`config.mk`:
```
export PLATFORM = ihp-sg13g2
export DESIGN_NAME = writeback_buffer
export DESIGN_NICKNAME = d
export VERILOG_FILES = /design/src/rtl/writeback_buffer.sv
export SDC_FILE = /design/constraint.sdc
export NUM_CORES = 1
export LEC_CHECK = 0
export ABC_CLOCK_PERIOD_IN_PS = 1920
export BUFFER_PORTS_ARGS = -buffer_cell sg13g2_buf_2
export CAP_MARGIN = 40
export CORE_ASPECT_RATIO = 0.5
export CORE_MARGIN = 20
export CORE_UTILIZATION = 50
export DETAILED_ROUTE_END_ITERATION = 7
export PLACE_DENSITY = 0.71
export SYNTH_ARGS = -nofsm -noshare
export SYNTH_HDL_FRONTEND = slang
export SYNTH_SLANG_ARGS = --single-unit
export TNS_END_PERCENT = 1
```
`constraint.sdc`:
```
create_clock -name clk -period 1.92 [get_ports clk]
set_input_delay 0.384 -clock clk [delete_from_list [all_inputs] [get_ports clk]]
set_output_delay 0.384 -clock clk [all_outputs]
set_load 0.01 [all_outputs]
```
`src/rtl/writeback_buffer.sv`:
```
// Write-side front end of the register file: queues MEM/ALU results in a small FIFO, drains one
// write per cycle onto WE3/A3/WD3 and forwards still-pending writes to the operand-read side.
module writeback_buffer #(
    parameter int DATA_W = 16,
    parameter int ADDR_W = 3,
    parameter int DEPTH  = 4
) (
    input  logic              clk,
    input  logic              rst,
    input  logic              mem_valid,
    input  logic [ADDR_W-1:0] mem_dst,
    input  logic [DATA_W-1:0] mem_data,
    input  logic              alu_valid,
    input  logic [ADDR_W-1:0] alu_dst,
    input  logic [DATA_W-1:0] alu_data,
    output logic              stall,
    output logic              WE3,
    output logic [ADDR_W-1:0] A3,
    output logic [DATA_W-1:0] WD3,
    input  logic [ADDR_W-1:0] A1,
    input  logic [ADDR_W-1:0] A2,
    output logic              fwd1_hit,
    output logic [DATA_W-1:0] fwd1_data,
    output logic              fwd2_hit,
    output logic [DATA_W-1:0] fwd2_data
);

    localparam int PTR_W = $clog2(DEPTH);
    localparam int CNT_W = $clog2(DEPTH + 1);

    typedef struct packed {
        logic [ADDR_W-1:0] dst;
        logic [DATA_W-1:0] data;
    } entry_t;

    entry_t             fifo_q [DEPTH];
    logic [PTR_W-1:0]   wr_ptr_q, wr_ptr_d;
    logic [PTR_W-1:0]   rd_ptr_q, rd_ptr_d;
    logic [CNT_W-1:0]   count_q, count_d;
    logic               push_mem, push_alu, pop;
    logic [PTR_W-1:0]   alu_slot;

    // Stall leaves room for a worst-case dual push, so the FIFO can never overflow.
    assign stall    = count_q > CNT_W'(DEPTH - 2);
    assign push_mem = mem_valid && !stall;
    assign push_alu = alu_valid && !stall;
    assign pop      = count_q != '0;
    assign alu_slot = wr_ptr_q + PTR_W'(push_mem);

    always_comb begin
        wr_ptr_d = wr_ptr_q + PTR_W'(push_mem) + PTR_W'(push_alu);
        rd_ptr_d = rd_ptr_q + PTR_W'(pop);
        count_d  = count_q + CNT_W'(push_mem) + CNT_W'(push_alu) - CNT_W'(pop);
    end

    // NOTE: sequential state uses non-blocking (<=) so every flop samples pre-edge values.
    always_ff @(posedge clk) begin
        if (rst) begin
            wr_ptr_q <= '0;
            rd_ptr_q <= '0;
            count_q  <= '0;
        end else begin
            wr_ptr_q <= wr_ptr_d;
            rd_ptr_q <= rd_ptr_d;
            count_q  <= count_d;
        end
    end

    // NOTE: entry storage is not reset; count gates every read, so stale slots are never observed.
    always_ff @(posedge clk) begin
        if (push_mem) fifo_q[wr_ptr_q] <= '{dst: mem_dst, data: mem_data};
        if (push_alu) fifo_q[alu_slot] <= '{dst: alu_dst, data: alu_data};
    end

    assign WE3 = pop;
    assign A3  = pop ? fifo_q[rd_ptr_q].dst  : '0;
    assign WD3 = pop ? fifo_q[rd_ptr_q].data : '0;

    // NOTE: every output of this block gets a default first, otherwise a latch is inferred.
    always_comb begin
        fwd1_hit  = 1'b0;
        fwd1_data = '0;
        fwd2_hit  = 1'b0;
        fwd2_data = '0;
        // Oldest to youngest, so a later match overwrites an earlier one.
        for (int i = 0; i < DEPTH; i++) begin
            if (CNT_W'(i) < count_q) begin
                if (fifo_q[PTR_W'(rd_ptr_q + PTR_W'(i))].dst == A1) begin
                    fwd1_hit  = 1'b1;
                    fwd1_data = fifo_q[PTR_W'(rd_ptr_q + PTR_W'(i))].data;
                end
                if (fifo_q[PTR_W'(rd_ptr_q + PTR_W'(i))].dst == A2) begin
                    fwd2_hit  = 1'b1;
                    fwd2_data = fifo_q[PTR_W'(rd_ptr_q + PTR_W'(i))].data;
                end
            end
        end
    end

endmodule

```
==> metrics, run 1 <==
outcome=complete, but fails checks; failing checks=fanout limit, setup timing; Data arrival, critical path=1.88 ns; drt pass-1 iters=5; Leakage=~660 nW; MaxCap Viol Count=0; Final Wtd Congestion=~0.52; Area Overhead vs Synth=25.54%; final wirelength=roughly 35,000 um; clock tree sinks=83; H-tree depth=4; worst-case reg-to-reg path depth=8; Startpoint Class=flop; Initial Utilization=approximately 53%; Inserted Clock Buffers=17; fin cells=about 1,100; Pwr Density=552.4 mW/mm2; Netlist cell types=33; count of pins over their slew limit=0; Rel. slew slack=approximately 86%; DRC errors left=0; Multi-input gate area=roughly 0.0083 mm2; crit path capture=fwd1_data[15]; number of fillers in the final layout=approximately 1,200; Final Cycle Share=118.1%; Clock Latency Late Sink=roughly 0.30 ns; Die Height=~160 um; highest clock rate=approximately 440 MHz; global-route wire length before repair=roughly 52,000 um; peak supply drop=about 0.02 V; maximum clock path buffer count=2; Reg2Reg Capture Point=fifo_q[3][15]$_DFFE_PP_; CP Class=flop to primary output; # setup viols final=34; Avg WL per Cell=between 30 and 40 um; FP Rows=29; ANT nets after route=0; total gr overflow=0; Yosys reg bits=83; register area=0.004070 mm2; cell count of the worst hold path=2; vias in the first global route=7,089; Avg Cell Area, Syn=around 17 um2; Final HPWL DP=roughly 27,000 um; worst-path maximum fanout=8; CTS tree=built; clk root buf=buf_8; total core area=0.02520 mm2; final hold slack=0.2555 ns; GRT Util Overall=between 10% and 20%; CP Launch Point=rd_ptr_q[1]$_SDFF_PP0_; setup ws final=-0.3476 ns; Total Die Area=0.04188 mm2; dpl ws=-0.05180 ns; crit end category=primary output; Worst Tran Pin Value=about 0.36 ns; nets=approximately 1,100; Worst EP required=1.54 ns; unrepaired setup endpoints after global routing=yes; Horiz. Die Dim=~270 um; initial antenna violation count=0; Tap Count=0; most frequent cells in the layout=nand2_1 (191), buf_2 (126), tiehi (83), buf_1 (83), dfrbpq_1 (81); largest net degree at the start of global routing=17; min cycle time layout=2.268 ns; Synthesis Warnings=1; register area share after synthesis=~31%; flop-to-flop setup slack=roughly 0.4 ns; total number of vias=a little over 7,000; Vias/cell=approximately 6.6; max-fanout violation count=1; Min-Delay Path Class=primary input to flop; synthesized cell area=0.01324 mm2; antenna cells=0; Worst R2R Start=wr_ptr_q[0]$_SDFF_PP0_; DP Cell Count=roughly 1,000; share of layout cells above drive strength 1=a little over a fifth; final hold violations=0; commonest non-fill, non-tap cell in the layout=nand2_1; Clock transition at path regs=0.03 ns; I/O Buffers=slightly above 100; Fin Clk Skew=between 0.005 and 0.006 ns; DR iter-0 viols=620; Mapped Cells=801; number of top-level pins=between 100 and 150
==> flip-flops by register name, indices dropped and copies added (netlist names) <==
signal,count
count_q,3
wr_ptr_q,2
fifo_q,76
rd_ptr_q,2
==> routing by layer <==
metal	global-route usage [%]	share of wire, %	vias to the layer above	routed length (um)
Metal1	-	-	3554	-
Metal2	26.43	51	3290	17620
Metal3	17.54	44	335	15340
Metal4	0.3056	5.0	18	1757
Metal5	0	0.30	-	105
==> worst min-delay path by stage <==
stage / endpoint / from
2_1_floorplan: fifo_q[1][0]$_DFFE_PP_ / fifo_q[1][0]$_DFFE_PP_
3_3_place_gp: wr_ptr_q[1]$_SDFF_PP0_ / wr_ptr_q[1]$_SDFF_PP0_
3_5_place_dp: wr_ptr_q[1]$_SDFF_PP0_ / wr_ptr_q[1]$_SDFF_PP0_
4_1_cts: wr_ptr_q[1]$_SDFF_PP0_ / rst
5_1_grt: wr_ptr_q[1]$_SDFF_PP0_ / rst
6_report: wr_ptr_q[1]$_SDFF_PP0_ / rst
==> cell families after synthesis <==
kind of cell / share of synthesized area (%)
buf+inv: 7.569
simple gates: 18.21
flops: 30.73
compound gates: 15.05
mux: 24.89
other cells: 0.05484
xor+xnor: 3.510
==> worst max-delay path, stage by stage (launching register included) <==
cell	delay [ns]
dfrbpq_2	0.22
buf_8	0.10
mux4_1	0.27
xnor2_1	0.18
nand4_1	0.18
buf_2	0.14
buf_8	0.09
buf_8	0.08
o21ai_1	0.10
o21ai_1	0.12
buf_2	0.11
==> synth_stat cells <==
| library cell | count | area share (%) |
|---|---|---|
| a21oi_2 | 11 | 1.2 |
| a221oi_1 | 17 | 1.9 |
| o21ai_1 | 40 | 2.7 |
| or3_1 | 2 | 0.19 |
| a21oi_1 | 40 | 2.7 |
| mux2_1 | 24 | 3.3 |
| nand2_1 | 191 | 10 |
| buf_4 | 10 | 1.1 |
| or2_1 | 1 | 0.069 |
| tiehi | 1 | 0.055 |
| xor2_1 | 12 | 1.3 |
| a21o_1 | 1 | 0.096 |
| buf_2 | 48 | 3.3 |
| nor3_2 | 2 | 0.25 |
| xnor2_1 | 20 | 2.2 |
| nand3_1 | 22 | 1.5 |
| buf_8 | 5 | 0.89 |
| a22oi_1 | 78 | 6.4 |
| mux4_1 | 75 | 22 |
| nor2b_1 | 17 | 1.2 |
| dfrbpq_1 | 83 | 31 |
| nor2_1 | 30 | 1.6 |
| nor3_1 | 4 | 0.27 |
| and3_1 | 1 | 0.096 |
| and4_1 | 2 | 0.22 |
| buf_16 | 2 | 0.69 |
| nand3b_1 | 3 | 0.29 |
| nand2b_1 | 2 | 0.14 |
| or4_1 | 1 | 0.11 |
| and2_1 | 20 | 1.4 |
| nand4_1 | 5 | 0.41 |
| buf_1 | 24 | 1.3 |
| inv_1 | 7 | 0.29 |
==> power by group <==
group | switching (mW) | internal, mW
clock | 0.628 | 1.27
sequential | 0.577 | 3.27
combinational | 1.60 | 1.84
total | 2.80 | 6.38
==> final cells by class <==
type                            instances  area share (%)
Multi-Input combinational cell        621           49.75
Clock inverter                         13          0.4259
Clock buffer                           17           4.510
Inverter                                7          0.2293
Timing Repair Buffer                  260           16.97
Tie cell                               83           3.625
Sequential cell                        83           24.49
==> through the flow <==
step	instance area [um2]	setup TNS (ns)	util, %	power (mW)
floorplan	13830	0	-	6.021
global placement	15340	-0.00004285	60.85	6.968
detailed placement	15340	-0.6442	60.85	7.085
CTS	16520	-8.744	65.53	9.103
global route	16620	-12.20	65.93	9.554
finish	16620	-9.241	65.93	9.179
==> timing repair <==
action	4_1_cts	5_1_grt
setup buffers	11	4
gates resized for setup	48	14
cloned	0	0
setup endpoints to repair	37	37
pin swaps	42	22
hold buffers	0	0
Power figures use the tool's default switching activity.
==> run 2: changes to the inputs <==
BUFFER_PORTS_ARGS = default   (was -buffer_cell sg13g2_buf_2)
DONT_BUFFER_PORTS = 1   (was default)
PLACE_DENSITY = 0.66   (was 0.71)
==> metrics, run 2 (synthesis gave the netlist of run 1 again) <==
nets=1,047 (-6.6%); largest net degree at the start of global routing=17 (unchanged); Clock transition at path regs=0.03 ns (about the same); # setup viols final=34 (unchanged); min cycle time layout=2.189 ns (-0.07866 ns); max reg flops=76 (unchanged); Horiz. Die Dim=270.1 um (unchanged); NetSw=2.746 mW (-2.0%); total number of vias=7,107 (-1.3%); Worst EP required=1.54 ns (about the same); share of layout cells above drive strength 1=15.05% (-6.5 points); I/O Buffers=0 (-100%); Inserted Clock Buffers=17 (unchanged); initial antenna violation count=0 (unchanged); most frequent cells in the layout=nand2_1 (191), buf_1 (84), tiehi (83); antenna cells=0 (unchanged); clock tree sinks=83 (unchanged); Critical Path Slowest Stage Cell=mux4_1; ANT nets after route=0 (unchanged); Clock Latency Late Sink=0.30 ns (about the same); peak supply drop=0.01547 V (-22%); CP Cell Sequence=buf_8 -> buf_2 -> buf_2 -> mux4_1 -> and2_1 -> nand2_1 -> a21oi_1 -> a221oi_1 -> o21ai_1 -> buf_4; MaxCap Viol Count=0 (unchanged); clock power share=21.0% (+0.4 points); final hold violations=0 (unchanged); Final Cycle Share=114.0% (-4.1 points); DRC errors left=0 (unchanged); unrepaired setup endpoints after global routing=yes; total gr overflow=0 (unchanged); crit end category=primary output; largest register by flop count=fifo_q; CP Class=flop to primary output; failing checks=fanout limit, setup timing; Pwr Density=567.4 mW/mm2 (+2.7%); commonest non-fill, non-tap cell in the layout=nand2_1; dpl ws=-0.08581 ns (-0.03402 ns); worst-path maximum fanout=8 (unchanged); Sw Ratio=30.28% (-0.23 points); H-tree depth=4 (unchanged); Final HPWL DP=27,740 um (+3.7%); outcome=complete, but fails checks; Layout Utilization=63.40% (-2.5 points); Die Height=155.1 um (unchanged); Multi-input gate area=0.008216 mm2 (-0.61%); Gate power share=36.8% (-0.7 points); top flop regs=fifo_q: 76 flops, count_q: 3 flops; drt pass-1 iters=4 (-1); final wirelength=35,480 um (+1.9%); worst-case reg-to-reg path depth=8 (unchanged); number of fillers in the final layout=1,232 (+0.16%); buffer and inverter count on the worst path=4 (-1); count of pins over their slew limit=0 (unchanged); Worst R2R Start=count_q[1]$_SDFF_PP0_; Vias/cell=7.037 (+6.0%); Reg2Reg Capture Point=fifo_q[3][16]$_DFFE_PP_; Area Overhead vs Synth=20.73%; cts hold-fix bufs=0 (unchanged); Avg WL per Cell=35.13 um (+9.4%); Leakage=702.0 nW (+6.3%); Initial Utilization=52.52% (unchanged); worst hold start=rst; Min-Delay Path Class=primary input to flop; vias in the first global route=6,881 (-2.9%); flop-to-flop setup slack=0.25 ns (-0.16 ns); Data arrival, critical path=1.80 ns (-0.08 ns); Rel. slew slack=80.67% (-4.8 points); Fin Clk Skew=0.006051 ns (+0.0009522 ns); Tap Count=0 (unchanged); setup ws final=-0.2689 ns (+0.07866 ns); Total Die Area=0.04188 mm2 (unchanged); Startpoint Class=flop; design area=0.01598 mm2 (-3.8%); total core area=0.02520 mm2 (unchanged); Internal=6.320 mW (-0.90%); Post-DP Area=0.01476 mm2 (-3.7%); total power=9.066 mW (-1.2%); Final Wtd Congestion=0.5319 (+2.5%); global-route wire length before repair=52,140 um (+0.15%); share of power burned in registers=42.2% (+0.3 points); Worst Tran Pin Value=0.4848 ns (+0.1212 ns); cell count of the worst hold path=1 (-1); CP peak stage delay=0.27 ns (about the same); FP Rows=29 (unchanged); number of top-level pins=103 (unchanged); WHS Endpoint=wr_ptr_q[1]$_SDFF_PP0_; cell mode on critical path=buf_2; maximum clock path buffer count=2 (unchanged); clk root buf=buf_8; GRT Util Overall=10.97% (+0.17 points); max-fanout violation count=1 (unchanged); DR iter-0 viols=527 (-15%); CTS tree=built; highest clock rate=456.8 MHz (+3.6%); Top Family by Delay on Critical Path=buffers and inverters; register area=0.004068 mm2 (about the same)
==> run 2: worst max-delay path by stage <==
stage,start,end,slack [ns],cells past startpoint
after floorplan,A1[1],fwd1_data[15],0.21,8
after global placement,rd_ptr_q[0]$_SDFF_PP0_,fwd1_data[6],-0.07,10
after detailed placement,rd_ptr_q[0]$_SDFF_PP0_,fwd1_data[6],-0.09,10
after CTS,rd_ptr_q[0]$_SDFF_PP0_,fwd1_data[0],-0.27,9
after global routing,rd_ptr_q[0]$_SDFF_PP0_,fwd1_data[11],-0.35,9
final,rd_ptr_q[0]$_SDFF_PP0_,fwd1_data[0],-0.27,10
==> run 2: cell type report <==
type	instances	area share, %
Clock buffer	17	4.689
Inverter	7	0.2384
Clock inverter	13	0.4428
Tie cell	83	3.770
Timing Repair Buffer	186	13.99
Sequential cell	83	25.46
Multi-Input combinational cell	621	51.41
==> run 2: per-stage QoR <==
step / TNS [ns] / std cells / hold WS, ns
after floorplan: 0 / 883 / 0.2946
final: -7.110 / 1010 / 0.1344
after CTS: -7.692 / 1006 / 0.1158
after detailed placement: -0.2236 / 969 / 0.3000
after global routing: -10.05 / 1010 / 0.1071
after global placement: -0.1333 / 969 / 0.2946
==> run 2: per-layer routing <==
metal   vias to the layer above  wire length [um]  track usage [%]
Metal1                     3409                 -                -
Metal2                     3370             16950            25.56
Metal3                      313             16520            18.45
Metal4                       15              1822           0.5796
Metal5                        -               192           0.1313
==> run 2: what timing repair did <==
item / 4_1_cts / 5_1_grt
setup endpoints to repair: 34 / 34
resized for setup: 39 / 26
cloned: 0 / 0
pin swaps: 22 / 24
setup buffers: 7 / 4
==> run 2: power groups by stage <==
stage | clock, mW | sequential [mW] | combinational (mW)
6_report | 1.90 | 3.83 | 3.34
5_1_grt | 1.98 | 3.90 | 3.55
4_1_cts | 1.91 | 3.81 | 3.22
3_5_place_dp | 0 | 3.83 | 3.14
3_3_place_gp | 0 | 3.79 | 3.07
2_1_floorplan | 0 | 3.63 | 2.39
==> run 3: changes to the inputs <==
==> constraint.sdc (replaced) <==
create_clock -name clk -period 1.92 [get_ports clk]
set_input_delay 0.288 -clock clk [delete_from_list [all_inputs] [get_ports clk]]
set_output_delay 0.288 -clock clk [all_outputs]
set_load 0.01 [all_outputs]
==> metrics, run 3 (synthesis gave the netlist of run 1 again) <==
outcome=complete, but fails checks; failing checks=fanout limit, setup timing; Fin Setup TNS=-3.696 ns (+3.414 ns); final wirelength=34,440 um (-2.9%); Tap Count=0 (unchanged); drt pass-1 iters=4 (unchanged); max reg flops=76 (unchanged); DP Cell Count=949 (-2.1%); Clock transition at path regs=0.03 ns (about the same); Avg WL per Cell=34.93 um (-0.58%); crit end category=primary output; total gr overflow=0 (unchanged); antenna cells=0 (unchanged); global-route wire length before repair=51,260 um (-1.7%); H-tree depth=4 (unchanged); CTS tree=built; fin cells=986 (-2.4%); Initial Utilization=52.52% (unchanged); cts hold-fix bufs=0 (unchanged); Horiz. Die Dim=270.1 um (unchanged); share of layout cells above drive strength 1=12.58% (-2.5 points); Leakage=711.6 nW (+1.4%); clk root buf=buf_8; largest register by flop count=fifo_q; Final Wtd Congestion=0.5499 (+3.4%); # setup viols final=34 (unchanged); CP Class=flop to primary output; GRT Util Overall=10.75% (-0.22 points); FP Rows=29 (unchanged); Clock Latency Late Sink=0.30 ns (about the same); Final HPWL DP=27,170 um (-2.1%); Fin Clk Skew=0.005236 ns (-0.0008148 ns); setup ws final=-0.1811 ns (+0.08782 ns); ANT nets after route=0 (unchanged); worst-path maximum fanout=8 (unchanged); Total Die Area=0.04188 mm2 (unchanged); Final Cycle Share=109.4% (-4.6 points); Layout Utilization=61.38% (-2.0 points); final hold violations=0 (unchanged); number of fillers in the final layout=1,292 (+4.9%); total core area=0.02520 mm2 (unchanged); commonest non-fill, non-tap cell in the layout=nand2_1; maximum clock path buffer count=2 (unchanged); top flop regs=fifo_q: 76 flops, count_q: 3 flops; nets=1,023 (-2.3%); Rel. slew slack=86.44% (+5.8 points); MaxCap Viol Count=0 (unchanged); Data arrival, critical path=1.81 ns (about the same); total number of vias=6,936 (-2.4%); largest net degree at the start of global routing=17 (unchanged); unrepaired setup endpoints after global routing=yes; total power=8.980 mW (-0.94%); Vias/cell=7.034 (about the same); Min-Delay Path Class=primary input to flop; initial antenna violation count=0 (unchanged); DR iter-0 viols=547 (+3.8%); peak supply drop=0.01438 V (-7.1%); most frequent cells in the layout=nand2_1 (191), tiehi (83), buf_1 (83); Worst EP required=1.63 ns (+0.09 ns); clock tree sinks=83 (unchanged); Startpoint Class=flop; min cycle time layout=2.101 ns (-0.08782 ns); number of top-level pins=103 (unchanged); dpl ws=0.03173 ns (+0.1175 ns); highest clock rate=475.9 MHz (+4.2%); count of pins over their slew limit=0 (unchanged); Pwr Density=580.5 mW/mm2 (+2.3%); Die Height=155.1 um (unchanged); DRC errors left=0 (unchanged); Inserted Clock Buffers=17 (unchanged); Area Overhead vs Synth=16.87%; max-fanout violation count=1 (unchanged); vias in the first global route=6,802 (-1.1%); Worst Tran Pin Value=0.3400 ns (-0.1448 ns); I/O Buffers=0 (unchanged)
## run 3: cell count changes in the layout (fill, tap and decap cells not counted), moves of 2 or more
cell and change:
and2_1 -2, and2_2 +2, buf_16 -2, buf_2 -6, buf_4 -2, buf_8 -13
mux2_1 +3, mux2_2 -3, nor2_1 +5, nor2_2 -5
## run 3: where the power goes
group,switching [mW],internal [mW]
combinational,1.49,1.72
sequential,0.589,3.27
clock,0.640,1.27
## run 3: worst paths after layout
path / from / to / slack [ns] / cells past startpoint
hold / removal: rst / wr_ptr_q[0]$_SDFF_PP0_ / 0.04 / 1
setup / recovery: rd_ptr_q[0]$_SDFF_PP0_ / fwd1_data[11] / -0.18 / 9
hold reg to reg: fifo_q[2][5]$_DFFE_PP_ / fifo_q[2][5]$_DFFE_PP_ / 0.33 / 2
setup reg to reg: wr_ptr_q[0]$_SDFF_PP0_ / fifo_q[1][14]$_DFFE_PP_ / 0.33 / 8
## run 3: area by class of cell
class / count / area [um2] / share of cell area (%)
Multi-Input combinational cell: 621 / 8192 / 52.96
Tie cell: 83 / 602.4 / 3.894
Clock buffer: 17 / 749.3 / 4.844
Sequential cell: 83 / 4070 / 26.31
Clock inverter: 13 / 70.76 / 0.4574
Inverter: 7 / 38.10 / 0.2463
Timing Repair Buffer: 162 / 1747 / 11.29
## run 3: stage by stage
step                      hold slack [ns]  cell area [um2]
after floorplan                    0.2946            13830
after global placement             0.3156            14400
after detailed placement           0.3176            14400
after CTS                         0.02377            15320
after global routing              0.01785            15470
final                             0.03897            15470
## run 3: metal layers
layer	share of wire (%)	track usage (%)	routed length, um
Metal4	5.6	0.4636	1934
Metal3	47	18.10	16100
Metal5	0.12	0	41
Metal2	48	25.30	16360
## run 3: timing repair
item	CTS	global route
gates resized for setup	28	22
setup endpoints to repair	34	34
gates cloned	0	0
setup buffers	1	6
pin swaps	19	16
## run 3: critical path, cell delays in order (launching register included)
cell,delay (ns)
dfrbpq_2,0.21
buf_8,0.09
mux4_1,0.25
xor2_1,0.13
or2_1,0.13
a21o_2,0.17
buf_8,0.10
a221oi_1,0.20
o21ai_1,0.13
buf_2,0.11
